$ cat src/rtl/mem_access_unit.sv
// MEM-stage load/store responder: drives a single-outstanding valid/ready RAM port and stalls until done.
// Optional macro MEM_ALIGN_CHECK_EN rejects misaligned half/word accesses and adds o_addr_error.
module mem_access_unit #(
    parameter int TIMEOUT_CYCLES = 256
) (
    input  logic        i_clk,
    input  logic        i_rst_n,
    input  logic        i_mem_read_flag,
    input  logic        i_mem_write_flag,
    input  logic        i_mem_sign_ext_flag,
    input  logic [3:0]  i_mem_sel,
    input  logic [31:0] i_mem_write_data,
    input  logic [31:0] i_mem_addr,
    input  logic        i_flush,
    output logic        o_ram_en,
    output logic [3:0]  o_ram_write_en,
    output logic [31:0] o_ram_addr,
    output logic [31:0] o_ram_write_data,
    input  logic        i_ram_ready,
    input  logic [31:0] i_ram_read_data,
    output logic        o_stall_req,
    output logic [31:0] o_load_data,
    output logic        o_load_valid,
`ifdef MEM_ALIGN_CHECK_EN
    output logic        o_addr_error,
`endif
    output logic        o_bus_error
);

    localparam int CNT_W = $clog2(TIMEOUT_CYCLES + 1);

    typedef enum logic [1:0] {ST_IDLE, ST_BUSY, ST_DONE} state_e;
    typedef enum logic [1:0] {SZ_NONE, SZ_BYTE, SZ_HALF, SZ_WORD} size_e;

    state_e           r_state, w_state_next;
    size_e            w_size, r_size;
    logic [1:0]       w_off, r_off;
    logic [3:0]       w_lanes, r_we;
    logic [31:0]      w_wdata, r_wdata, r_addr, r_load_data;
    logic [31:0]      w_shifted, w_load;
    logic             r_sign, r_is_read, r_flushed, r_load_valid, r_bus_error;
    logic [CNT_W-1:0] r_cnt;
    logic             w_req, w_start, w_timeout;

    always_comb begin : decode
        // NOTE: every combinational output gets a default first so no path infers a latch.
        w_size  = SZ_NONE;
        w_off   = 2'b00;
        w_lanes = 4'b0000;
        w_wdata = '0;
        case (i_mem_sel)
            4'b0001: begin
                w_size  = SZ_BYTE;
                w_off   = i_mem_addr[1:0];
                w_lanes = 4'b0001 << i_mem_addr[1:0];
                w_wdata = {4{i_mem_write_data[7:0]}};
            end
            4'b0011: begin
                w_size  = SZ_HALF;
                w_off   = {i_mem_addr[1], 1'b0};
                w_lanes = 4'b0011 << {i_mem_addr[1], 1'b0};
                w_wdata = {2{i_mem_write_data[15:0]}};
            end
            4'b1111: begin
                w_size  = SZ_WORD;
                w_lanes = 4'b1111;
                w_wdata = i_mem_write_data;
            end
            default: ;
        endcase
    end

    // Gating with reset keeps stall_req low while the unit is held in reset.
    assign w_req = i_rst_n & (i_mem_read_flag | i_mem_write_flag) & ~i_flush & (w_size != SZ_NONE);

`ifdef MEM_ALIGN_CHECK_EN
    logic w_misaligned;
    assign w_misaligned = ((w_size == SZ_HALF) & i_mem_addr[0]) |
                          ((w_size == SZ_WORD) & (i_mem_addr[1:0] != 2'b00));
    assign w_start      = w_req & ~w_misaligned;
    assign o_addr_error = (r_state == ST_IDLE) & w_req & w_misaligned;
`else
    assign w_start = w_req;
`endif

    assign w_timeout = ~i_ram_ready & (r_cnt == CNT_W'(TIMEOUT_CYCLES - 1));

    always_comb begin : fsm_next
        w_state_next = r_state;
        case (r_state)
            ST_IDLE: if (w_start) w_state_next = ST_BUSY;
            ST_BUSY: if (i_ram_ready | w_timeout) w_state_next = ST_DONE;
            ST_DONE: w_state_next = ST_IDLE;
            default: w_state_next = ST_IDLE;
        endcase
    end

    assign o_ram_en    = (r_state == ST_BUSY);
    assign o_stall_req = ((r_state == ST_IDLE) & w_start) | o_ram_en;

    assign w_shifted = i_ram_read_data >> {r_off, 3'b000};

    always_comb begin : load_align
        w_load = w_shifted;
        case (r_size)
            SZ_BYTE: w_load = {{24{r_sign & w_shifted[7]}}, w_shifted[7:0]};
            SZ_HALF: w_load = {{16{r_sign & w_shifted[15]}}, w_shifted[15:0]};
            default: ;
        endcase
    end

    always_ff @(posedge i_clk or negedge i_rst_n) begin : state_reg
        if (!i_rst_n) r_state <= ST_IDLE;
        else          r_state <= w_state_next;
    end

    always_ff @(posedge i_clk or negedge i_rst_n) begin : datapath
        if (!i_rst_n) begin
            r_addr       <= '0;
            r_we         <= '0;
            r_wdata      <= '0;
            r_off        <= '0;
            r_size       <= SZ_NONE;
            r_sign       <= 1'b0;
            r_is_read    <= 1'b0;
            r_flushed    <= 1'b0;
            r_cnt        <= '0;
            r_load_data  <= '0;
            r_load_valid <= 1'b0;
            r_bus_error  <= 1'b0;
        end else begin
            // NOTE: non-blocking assignments so every register samples pre-edge values.
            r_load_valid <= 1'b0;
            r_bus_error  <= 1'b0;
            case (r_state)
                ST_IDLE: if (w_start) begin
                    r_addr    <= {i_mem_addr[31:2], 2'b00};
                    r_we      <= i_mem_write_flag ? w_lanes : 4'b0000;
                    r_wdata   <= w_wdata;
                    r_off     <= w_off;
                    r_size    <= w_size;
                    r_sign    <= i_mem_sign_ext_flag;
                    r_is_read <= ~i_mem_write_flag;
                    r_flushed <= 1'b0;
                    r_cnt     <= '0;
                end
                ST_BUSY: begin
                    if (i_flush) r_flushed <= 1'b1;
                    if (i_ram_ready) begin
                        r_cnt <= '0;
                        if (r_is_read) begin
                            r_load_data  <= w_load;
                            r_load_valid <= ~(r_flushed | i_flush);
                        end
                    end else if (w_timeout) begin
                        r_cnt       <= '0;
                        r_bus_error <= 1'b1;
                    end else begin
                        r_cnt <= r_cnt + 1'b1;
                    end
                end
                default: ;
            endcase
        end
    end

    assign o_ram_write_en   = r_we;
    assign o_ram_addr       = r_addr;
    assign o_ram_write_data = r_wdata;
    assign o_load_data      = r_load_data;
    assign o_load_valid     = r_load_valid;
    assign o_bus_error      = r_bus_error;

endmodule

$ cat config.mk
export PLATFORM = ihp-sg13g2
export DESIGN_NAME = mem_access_unit
export DESIGN_NICKNAME = d
export VERILOG_FILES = /design/src/rtl/mem_access_unit.sv
export SDC_FILE = /design/constraint.sdc
export NUM_CORES = 1
export LEC_CHECK = 0
export BUFFER_PORTS_ARGS = -buffer_cell sg13g2_buf_2
export CORE_ASPECT_RATIO = 1.4
export CORE_MARGIN = 22
export CORE_UTILIZATION = 55
export DETAILED_ROUTE_END_ITERATION = 12
export HOLD_SLACK_MARGIN = 0.1
export PLACE_DENSITY = 0.85
export SLEW_MARGIN = 10
export SYNTH_ARGS = -nofsm -noshare
export SYNTH_HDL_FRONTEND = slang
export SYNTH_SLANG_ARGS = --single-unit
export TNS_END_PERCENT = 1
$ cat constraint.sdc
create_clock -name i_clk -period 2.9 [get_ports i_clk]
set_clock_uncertainty 0.05 [all_clocks]
set_input_delay 0.58 -clock i_clk [delete_from_list [all_inputs] [get_ports i_clk]]
set_output_delay 0.58 -clock i_clk [all_outputs]
set_load 0.01 [all_outputs]
; ---- After elaboration in Yosys (flattened, before gate mapping)
; Cells that the tools add are included.
[op_classes]
bitwise_logic = 15
addsub = 1
n_reduce_logical = 8
shift = 3
eq_ne = 10
n_mux = 22
[op_table]
columns = cell, count
row1 = $pmux 32 s3, 1
row2 = $pmux 32 s2, 1
row3 = $shr 32x5->32, 1
row4 = $mux 9, 3
row5 = $pmux 9 s2, 1
row6 = $pmux 4 s3, 1
row7 = $add 9x1->9 const B, 1
row8 = $eq 9x8->1 const B, 1
row9 = $mux 1, 8
row10 = $pmux 2 s2, 2
row11 = $and 1x1->1, 7
row12 = $pmux 2 s3, 1
row13 = $reduce_and 2->1, 3
row14 = $reduce_and 3->1, 2
row15 = $eq 2x1->1 const B, 2
row16 = $eq 4x1->1 const B, 1
row17 = $eq 4x2->1 const B, 1
row18 = $eq 4x4->1 const B, 1
row19 = $mux 2, 2
row20 = $mux 4, 1
row21 = $ne 2x2->1 const B, 2
row22 = $not 1->1, 4
row23 = $or 1x1->1, 4
row24 = $reduce_bool 2->1, 2
row25 = other kinds (6), 6
[word_totals]
word_cells = 72
out_inout_bits = 104
reg_bits = 118

; ---- Longest topological paths before layout
; Gate-level depths: netlist of run 1.
[depth]
ltp_word = 6
ltp_mapped = 9
depth_no_buf = 6

; ---- Least setup slack after synthesis of run 1
; Ideal clock, no wire load.
[synth_path]
path_kind = input -> output
start = in i_rst_n
end = out o_stall_req
path_slack_ns = 1.093
arrival_time_ns = 1.177
required_ns = 2.270
stages = 6
path_cell_list = nand2b_1 -> nor4_2 -> and3_1 -> buf_2 -> nor2_1 -> inv_1
[synth_via]
elab_chain_cells = 5
[synth_lines]
columns = element, line_no
row1 = start: declaration, 7  ; input logic i_rst_n,
row2 = $and 1x1->1 (3 in a row), 74  ; assign w_req = i_rst_n & (i_mem_read_flag | i_mem_write_flag) & ~i_flush & (w_size != SZ_NONE);
row3 = $and 1x1->1, 99  ; assign o_stall_req = ((r_state == ST_IDLE) & w_start) | o_ram_en;
row4 = $or 1x1->1, 99
row5 = end: declaration, 21  ; output logic o_stall_req,
; No other way between the ends.

; ---- Final worst setup path of run 1
; Ends and elaborated chain as after synthesis.

==> reports/results.tsv, run 1 <==
metric	value	unit
Final Hold Viols	0	
Post-CTS Setup Inserts	0	
later-pin clock latency in the skew report	0.36	ns
Syn Inst Count	506	
number of max-fanout violations in the final report	1	
critical path type	input port to output port	
GPL Wtd Cong	0.623	
pins over their slew limit	0	
layout cell share with drive strength beyond 1	33.2	%
Worst Tran Pin Value	0.436	ns
routed vias/inst	6.30	
Core ar.	18100	um2
cts bufs inserted	49	
leakage power	410	nW
synth warn	1	
Worst setup startpoint	i_rst_n	
RR Endpoint	o_load_data[28]	
# IOs	211	
H-Tree Level Count	5	
Fmax	0.516	GHz
Sink Count	118	
clock-pin slew on the worst setup and hold paths	0.02	ns
first-pass GRT wire length	37100	um
fin nets	892	
DP Wirelength	20200	um
gr ovfl total	0	
Seq/Total Area, Yosys	57.7	%
Critical Path End	o_stall_req	
Syn-to-layout area delta	34.6	%
CP most frequent cell	buf_2	
Crit path required time	2.27	ns
FP Rows	42	
DIE WIDTH	158	um
post-synthesis instance area	10000	um2
pwr dens	441	nW/um2
status	finished with violations	
failing checks	max-fanout violations	
initial antenna violation count	0	
crit-path max cell delay	0.20	ns
instance count on the critical path	7	
worst vdd ir	7.16	mV
Buffers on Ports	208	
# fillers	726	
cell family with the largest share of critical-path delay	simple AND/OR/NAND/NOR gates	
Slowest-stage cell, CP	nor4_2	
maxcap violations	0	
Vias	4994	
relative slew slack	82.6	%
tap cell count	0	
die footprint	32200	um2
drt wl/cell	31.9	um
drt first pass iters	5	
critical path cell sequence	buf_2, nand2b_1, nor4_2, and3_1, nor2_1, inv_1, buf_2	
Initial Util	55.5	%
hold_ws	0.207	ns
GRT Total Usage	10.6	%
reg2reg path depth	7	
HP Class	flip-flop to flip-flop	
syn avg cell area	19.8	um2
Iter 0 DRT Violations	334	
unrepaired setup endpoints after global routing	false	
hold buffer count at CTS	0	
WP buf/inv	3	
Netlist cell types	33	
vias in the first global route	5047	
Final Critical Period	1.94	ns
setup_tns	0	ns
wirelength, routed	25300	um
drt drc	0	
CP max FO	4	
Setup violations, final	0	
Worst EP arrival	1.31	ns
Tcrit/Tclk final	66.9	%
flops & latches, synth	118	
largest net degree at the start of global routing	17	
die height	204	um
nature of the critical path startpoint	input port	
post-cts resize count	0	
CTS tree	done	
n_diodes	0	
Critical Path Sink Type	output port	
deepest clock path buffer count	3	
CTS Root Cell	buf_8	
RR Startpoint	r_off[0]	
reg2reg setup slack	1.17	ns
count of antenna-violating nets left after detailed routing	0	
[sequential cells by signal, summed over array words and instances (netlist names), 2 cells and up]
signal,cells
r_off,2
o_load_data,32
r_state,2
r_cnt,9
o_ram_write_data,32
r_size,2
o_ram_addr,30
o_ram_write_en,4
[layout by cell type (no fill, tap or decap), drive strengths merged]
cell / synthesis / final
nor2: 12 / 12
and3: 2 / 2
nand4: 4 / 4
tielo: 1 / 2
mux2: 69 / 69
nand2: 44 / 44
xor2: 3 / 3
nor3: 4 / 4
and4: 3 / 3
nand3b: 1 / 1
nand2b: 3 / 3
a221oi: 1 / 1
inv: 28 / 38
or2: 10 / 10
xnor2: 1 / 1
nand3: 9 / 9
and2: 14 / 14
a22oi: 65 / 65
buf: 40 / 316
nor4: 2 / 2
o21ai: 49 / 49
dfrbpq: 118 / 118
or4: 1 / 1
nor2b: 5 / 5
a21oi: 14 / 14
a21o: 3 / 3
[metal layers]
| layer | global-route usage [%] | vias to the layer above | routed length [um] |
|---|---|---|---|
| Metal1 | - | 2462 | - |
| Metal2 | 27.2 | 2315 | 13200 |
| Metal3 | 15.6 | 217 | 10800 |
| Metal4 | 0.742 | 0 | 1360 |
| Metal5 | 0 | - | 0 |
[kinds of logic (layout without fill, tap and decap cells)]
| logic type | Yosys count | count (layout) | synth area share (%) |
|---|---|---|---|
| compound gates | 132 | 132 | 13.3 |
| flops | 118 | 118 | 57.7 |
| simple gates | 114 | 114 | 10.1 |
| mux | 69 | 69 | 12.5 |
| buf+inv | 68 | 354 | 5.69 |
| xor+xnor | 4 | 4 | 0.580 |
| other cells | 1 | 2 | 0.0725 |
[Yosys cell counts]
library cell	n	area, um2
nand4_1	4	43.5
and4_1	3	43.5
a221oi_1	1	14.5
a21oi_2	1	14.5
o21ai_1	49	445
nand3b_1	1	12.7
nand2b_2	1	14.5
buf_2	12	109
a21o_1	3	38.1
tielo	1	7.26
nor2_2	1	10.9
and3_1	2	25.4
dfrbpq_1	118	5780
buf_8	2	47.2
buf_1	16	116
nor3_1	3	27.2
nor2_1	11	79.8
xnor2_1	1	14.5
nor4_2	2	43.5
nor3_2	1	16.3
inv_1	28	152
nand2_1	44	319
a21oi_1	13	118
nor2b_1	5	45.4
xor2_1	3	43.5
nand3_1	9	81.6
or2_1	10	90.7
a22oi_1	65	705
nand2b_1	2	18.1
buf_4	10	145
or4_1	1	14.5
and2_1	14	127
mux2_1	69	1250
[how the worst min path moves through the flow]
stage	from	slack (ns)	to	depth (start not counted)
finish	r_flushed	0.21	o_load_valid	1
global route	r_flushed	0.24	o_load_valid	1
CTS	r_flushed	0.21	o_load_valid	1
detailed placement	r_flushed	0.20	o_load_valid	1
global placement	r_flushed	0.20	o_load_valid	1
floorplan	r_flushed	0.18	o_load_valid	1
[power by group]
group / internal [W] / total [W] / switching, W
sequential: 0.00268 / 0.00282 / 0.000145
clock: 0.00164 / 0.00226 / 0.000619
combinational: 0.000435 / 0.000862 / 0.000426
total: 0.00475 / 0.00594 / 0.00119
[final cells by class]
class | count | area [um2] | share of cell area (%)
Inverter | 28 | 152 | 1.13
Multi-Input combinational cell | 319 | 3660 | 27.2
Sequential cell | 118 | 5780 | 42.9
Tie cell | 2 | 14.5 | 0.108
Clock buffer | 49 | 1500 | 11.2
Clock inverter | 10 | 54.4 | 0.404
Timing Repair Buffer | 267 | 2320 | 17.2
[per-stage QoR]
step	util [%]	std cells	total power [W]	setup slack [ns]	area [um2]
3_5_place_dp	66.0	734	0.00369	0.863	11900
4_1_cts	74.7	793	0.00597	0.950	13500
3_3_place_gp	66.0	734	0.00366	0.953	11900
2_1_floorplan	-	507	0.00323	1.09	10000
5_1_grt	74.7	793	0.00615	0.877	13500
6_report	74.7	793	0.00594	0.961	13500
No activity file was read; power rests on OpenSTA's default activity.
==> run 2, diff against run 1 <==
Settings changed: CORE_UTILIZATION 55 to 46, PLACE_DENSITY 0.85 to 0.75.
Clock period 2.9 ns to 1.71 ns, I/O delays scaled along.
==> run 2 against run 1 <==
  * The run still ends with max-fanout violations unresolved
  * Largest power group unchanged
  * Global-route usage shrank 1.4 points
  * Final cell count grew 2.1%
  * Non-clock buffer count grew 17
  * First-iteration DRC count shrank 31%
  * Register-to-register slack lost 0.89 ns
  * Sequential cell count is the same
  * Hold slack lost 0.082 ns
  * Critical path depth shrank 1
  * Critical path type is now flip-flop to output port
  * Critical endpoint unchanged
==> reports/results.tsv, run 2 (same netlist as run 1, synthesis figures left out) <==
metric	value	unit	change
tap cell count	0		unchanged
hold_ws	0.125	ns	was 0.207 ns
unrepaired setup endpoints after global routing	false		unchanged
nature of the critical path startpoint	flip-flop		was input port
Worst Tran Pin Value	0.337	ns	was 0.436 ns
Finished Core Util	63.1	%	was 74.7%
Crit path required time	1.32	ns	was 2.27 ns
Setup violations, final	0		unchanged
Buffers on Ports	208		unchanged
DIE WIDTH	169	um	was 158 um
Syn-to-layout area delta	36.2	%	was 34.6%
die footprint	36900	um2	was 32200 um2
drt wl/cell	31.4	um	was 31.9 um
Final Hold Viols	0		unchanged
commonest non-fill, non-tap cell in the layout	buf_2		unchanged
HP Class	input port to flip-flop		was flip-flop to flip-flop
deepest clock path buffer count	3		unchanged
clock-pin slew on the worst setup and hold paths	0.02	ns	about the same
Worst EP arrival	1.19	ns	was 1.31 ns
failing checks	max-fanout violations		unchanged
Critical Path Sink Type	output port		unchanged
GRT Total Usage	9.19	%	was 10.6%
die height	219	um	was 204 um
wirelength, routed	25400	um	was 25300 um
drt first pass iters	4		was 5
CTS tree	done		unchanged
CP max FO	4		unchanged
fin nets	909		was 892
pre-CTS WS	0.0811	ns	was 0.863 ns
relative slew slack	86.6	%	was 82.6%
RR Endpoint	o_load_data[12]		was o_load_data[28]
Initial Util	46.3	%	was 55.5%
routed vias/inst	6.14		was 6.30
Tcrit/Tclk final	92.6	%	
vias in the first global route	5214		was 5047
cts bufs inserted	49		unchanged
fin worst setup slack	0.126	ns	was 0.961 ns
Iter 0 DRT Violations	230		was 334
count of antenna-violating nets left after detailed routing	0		unchanged
later-pin clock latency in the skew report	0.36	ns	about the same
drt drc	0		unchanged
Core ar.	21600	um2	was 18100 um2
most frequent cells in the layout	buf_2, dfrbpq_1, buf_1, mux2_1, a22oi_1		was buf_2, dfrbpq_1, mux2_1, a22oi_1, buf_1
area of the multi-input gates	3660	um2	unchanged
Worst setup startpoint	r_state[1]		was i_rst_n
CTS Root Cell	buf_8		unchanged
reg2reg setup slack	0.28	ns	was 1.17 ns
n_diodes	0		unchanged
status	finished with violations		unchanged
Sink Count	118		unchanged
Critical Path End	o_stall_req		unchanged
initial antenna violation count	0		unchanged
RR Startpoint	r_off[1]		was r_off[0]
H-Tree Level Count	5		unchanged
layout cell share with drive strength beyond 1	33.0	%	was 33.2%
gr ovfl total	0		unchanged
critical path type	flip-flop to output port		was input port to output port
leakage power	614	nW	was 410 nW
worst hold path cell count	2		was 1
Vias	4970		was 4994
number of max-fanout violations in the final report	1		unchanged
GPL Wtd Cong	0.625		was 0.623
Reg area	5780	um2	unchanged
# fillers	1050		was 726
reg2reg path depth	7		unchanged
worst vdd ir	9.35	mV	was 7.16 mV
largest net degree at the start of global routing	17		unchanged
maxcap violations	0		unchanged
Final Critical Period	1.58	ns	
pwr dens	739	nW/um2	was 441 nW/um2
Fmax	0.631	GHz	
pins over their slew limit	0		unchanged
DP Wirelength	20800	um	was 20200 um
# IOs	211		unchanged
first-pass GRT wire length	37800	um	was 37100 um
setup_tns	0	ns	unchanged
FP Rows	46		was 42
-- run 2: changes by cell type in the layout (fill, tap and decap cells not counted), sizes merged --
cell / change
buf: +14
dlygate4sd3: +3
-- run 2: metal layers --
metal,up-vias,wire (um),global-route usage [%]
Metal3,131,11600,14.6
Metal5,-,0,0
Metal2,2351,13200,23.0
Metal1,2488,-,-
Metal4,0,694,0.0612
-- run 2: worst min path at each step --
stage	end	start	slack [ns]
after floorplan	o_load_valid	r_flushed	0.18
after global placement	o_bus_error	r_cnt[8]	0.21
after detailed placement	o_load_valid	r_flushed	0.22
after CTS	o_ram_addr[28]	i_mem_addr[28]	0.10
after global routing	o_ram_addr[26]	i_mem_addr[26]	0.10
final	o_ram_addr[11]	i_mem_addr[11]	0.13
-- run 2: layout make-up --
| cell class | instances | share of cell area (%) |
|---|---|---|
| multi-input combinational | 319 | 26.8 |
| sequential | 118 | 42.4 |
| inverter | 28 | 1.12 |
| clock inverter | 10 | 0.399 |
| tie | 2 | 0.106 |
| timing repair buffer | 284 | 18.2 |
| clock buffer | 49 | 11.0 |
-- run 2: metrics by stage --
step	area [um2]	instances	power (W)
3_5_place_dp	12000	740	0.00626
5_1_grt	13600	810	0.0104
6_report	13600	810	0.0101
4_1_cts	13600	801	0.0101
3_3_place_gp	12000	740	0.00622
2_1_floorplan	10000	507	0.00547
-- run 2: worst max-delay path: stages, from the launching register on --
cell and delay (ns):
dfrbpq_1 0.17, nand2b_1 0.11, nor4_2 0.16, and3_2 0.18
nor2_1 0.07, inv_1 0.06, buf_2 0.09
-- run 2: timing repair --
action                                 CTS  global route
hold buffers                             1             2
resized for setup                        1             0
pin swaps                                1             1
setup buffers                            1             7
setup endpoints to repair                1             1
endpoints found under the hold margin    1             2
-- run 2: report_power, final --
part | internal (W) | switching [W]
clock network | 0.00278 | 0.00107
logic | 0.000748 | 0.000707
registers | 0.00454 | 0.000242
total | 0.00807 | 0.00202
==> run 3, diff against run 2 <==
Settings changed: CORE_UTILIZATION 46 to 51, PLACE_DENSITY 0.75 to 0.79, SETUP_SLACK_MARGIN set to 0.3.
Clock period 1.71 ns to 1.7 ns, I/O delays scaled along.
==> run 3 against run 2 <==
  * The flow still finishes with violations (max-fanout violations)
  * Wire length rose by 1.7%
  * Combinational power rose by 3%
  * Clock power rose by 1%
  * Critical path type unchanged
  * Critical endpoint unchanged
==> reports/results.tsv, run 3 (same netlist as run 1, synthesis figures left out) <==
metric	value	unit	change
WP buf/inv	2		unchanged
largest net degree at the start of global routing	17		unchanged
Vias	4949		was 4970
Final Critical Period	1.53	ns	
leakage power	463	nW	was 614 nW
pins over their slew limit	0		unchanged
Fmax	0.655	GHz	
initial antenna violation count	0		unchanged
deepest clock path buffer count	3		unchanged
relative slew slack	87.3	%	was 86.6%
RR Startpoint	r_state[1]		was r_off[1]
n_diodes	0		unchanged
pwr dens	746	nW/um2	was 739 nW/um2
vias in the first global route	5167		was 5214
drt drc	0		unchanged
HP Class	input port to flip-flop		unchanged
GPL Wtd Cong	0.610		was 0.625
Initial Util	52.2	%	was 46.3%
CTS Root Cell	buf_8		unchanged
CP max FO	2		was 4
most frequent cells in the layout	buf_2, dfrbpq_1, mux2_1, a22oi_1, buf_1		was buf_2, dfrbpq_1, buf_1, mux2_1, a22oi_1
instance count on the critical path	6		unchanged
status	finished with violations		unchanged
reg2reg setup slack	0.20	ns	was 0.28 ns
tap cell count	0		unchanged
layout cell share with drive strength beyond 1	33.7	%	was 33.0%
drt wl/cell	32.0	um	was 31.4 um
die footprint	34100	um2	was 36900 um2
first-pass GRT wire length	38400	um	was 37800 um
commonest non-fill, non-tap cell in the layout	buf_2		unchanged
setup_tns	0	ns	unchanged
count of antenna-violating nets left after detailed routing	0		unchanged
reg2reg path depth	9		was 7
Slowest-stage cell, CP	dfrbpq_1		was and3_2
CTS tree	done		unchanged
total power	0.0102	W	was 0.0101 W
FP Rows	43		was 46
# fillers	858		was 1050
RR Endpoint	o_ram_write_data[12]		was o_load_data[12]
Worst EP arrival	1.14	ns	was 1.19 ns
later-pin clock latency in the skew report	0.36	ns	about the same
DIE WIDTH	162	um	was 169 um
Setup violations, final	0		unchanged
Core ar.	19200	um2	was 21600 um2
gr ovfl total	0		unchanged
Syn-to-layout area delta	36.3	%	was 36.2%
failing checks	max-fanout violations		unchanged
Worst Tran Pin Value	0.319	ns	was 0.337 ns
clock-pin slew on the worst setup and hold paths	0.02	ns	about the same
Critical Path Sink Type	output port		unchanged
number of max-fanout violations in the final report	1		unchanged
Buffers on Ports	208		unchanged
GRT Total Usage	10.1	%	was 9.19%
DP Wirelength	20500	um	was 20800 um
die height	210	um	was 219 um
fin nets	907		was 909
Crit path required time	1.31	ns	was 1.32 ns
# IOs	211		unchanged
critical path type	flip-flop to output port		unchanged
unrepaired setup endpoints after global routing	true		was false
H-Tree Level Count	5		unchanged
Tcrit/Tclk final	89.8	%	
Worst setup startpoint	r_state[1]		unchanged
Final Hold Viols	0		unchanged
cell family with the largest share of critical-path delay	simple AND/OR/NAND/NOR gates		unchanged
worst vdd ir	20.0	mV	was 9.35 mV
maxcap violations	0		unchanged
nature of the critical path startpoint	flip-flop		unchanged
crit-path max cell delay	0.17	ns	was 0.18 ns
wirelength, routed	25800	um	was 25400 um
Iter 0 DRT Violations	320		was 230
cts bufs inserted	49		unchanged
Sink Count	118		unchanged
Critical Path End	o_stall_req		unchanged
drt first pass iters	4		unchanged
critical path cell sequence	nand2b_1, nor4_2, and3_1, nor2_2, inv_2, buf_8		was nand2b_1, nor4_2, and3_2, nor2_1, inv_1, buf_2
routed vias/inst	6.13		was 6.14
run 3: worst reg2reg max path, stage delays in order (launching register included):
cell and delay, ns:
dfrbpq_1 0.17, nand2b_1 0.11, buf_1 0.08, buf_1 0.06, buf_1 0.06, or4_1 0.24, nor3_2 0.22, buf_2 0.19
a22oi_1 0.12, o21ai_1 0.06
run 3: final cells by class:
class / count / area [um2] / area share [%]
multi-input combinational: 319 / 3670 / 26.8
timing repair buffer: 282 / 2480 / 18.2
tie: 2 / 14.5 / 0.106
sequential: 118 / 5780 / 42.3
clock buffer: 49 / 1500 / 11.0
inverter: 28 / 154 / 1.13
clock inverter: 10 / 54.4 / 0.399
run 3: worst min-delay path by stage:
stage,startpoint,to,slack (ns),cells after the start
finish,i_mem_addr[3],o_ram_addr[3],0.12,2
global placement,r_flushed,o_load_valid,0.20,1
global route,i_mem_addr[4],o_ram_addr[4],0.10,2
floorplan,r_flushed,o_load_valid,0.18,1
detailed placement,r_flushed,o_load_valid,0.21,1
CTS,i_mem_addr[11],o_ram_addr[11],0.11,2
run 3: metal layers:
layer | global-route usage [%] | wire, um | up-vias
Metal3 | 14.5 | 10700 | 144
Metal2 | 27.3 | 14200 | 2315
Metal5 | 0 | 0 | -
Metal4 | 0.0393 | 911 | 0
Metal1 | - | - | 2490
run 3: where the power goes:
group / internal, W / total [W] / switching (W)
Clock: 0.00280 / 0.00390 / 0.00110
Sequential: 0.00457 / 0.00480 / 0.000236
Combinational: 0.000757 / 0.00149 / 0.000729
Total: 0.00812 / 0.0102 / 0.00206
run 3: what timing repair did:
item | 4_1_cts | 5_1_grt
endpoints found under the setup margin | 2 | 86
pin swaps | 2 | 3
hold endpoints to repair | 2 | 0
gates resized for setup | 2 | 3
setup buffers | 6 | 2
hold buffers | 2 | 0
run 3: through the flow:
stage	hold slack, ns	area, um2	util [%]	setup slack, ns	std cells
6_report	0.125	13700	71.1	0.174	808
5_1_grt	0.103	13700	71.1	0.105	808
4_1_cts	0.105	13600	71.0	0.184	806
3_5_place_dp	0.207	12000	62.4	0.111	739
3_3_place_gp	0.200	12000	62.4	0.171	739
2_1_floorplan	0.185	10000	-	0.373	507
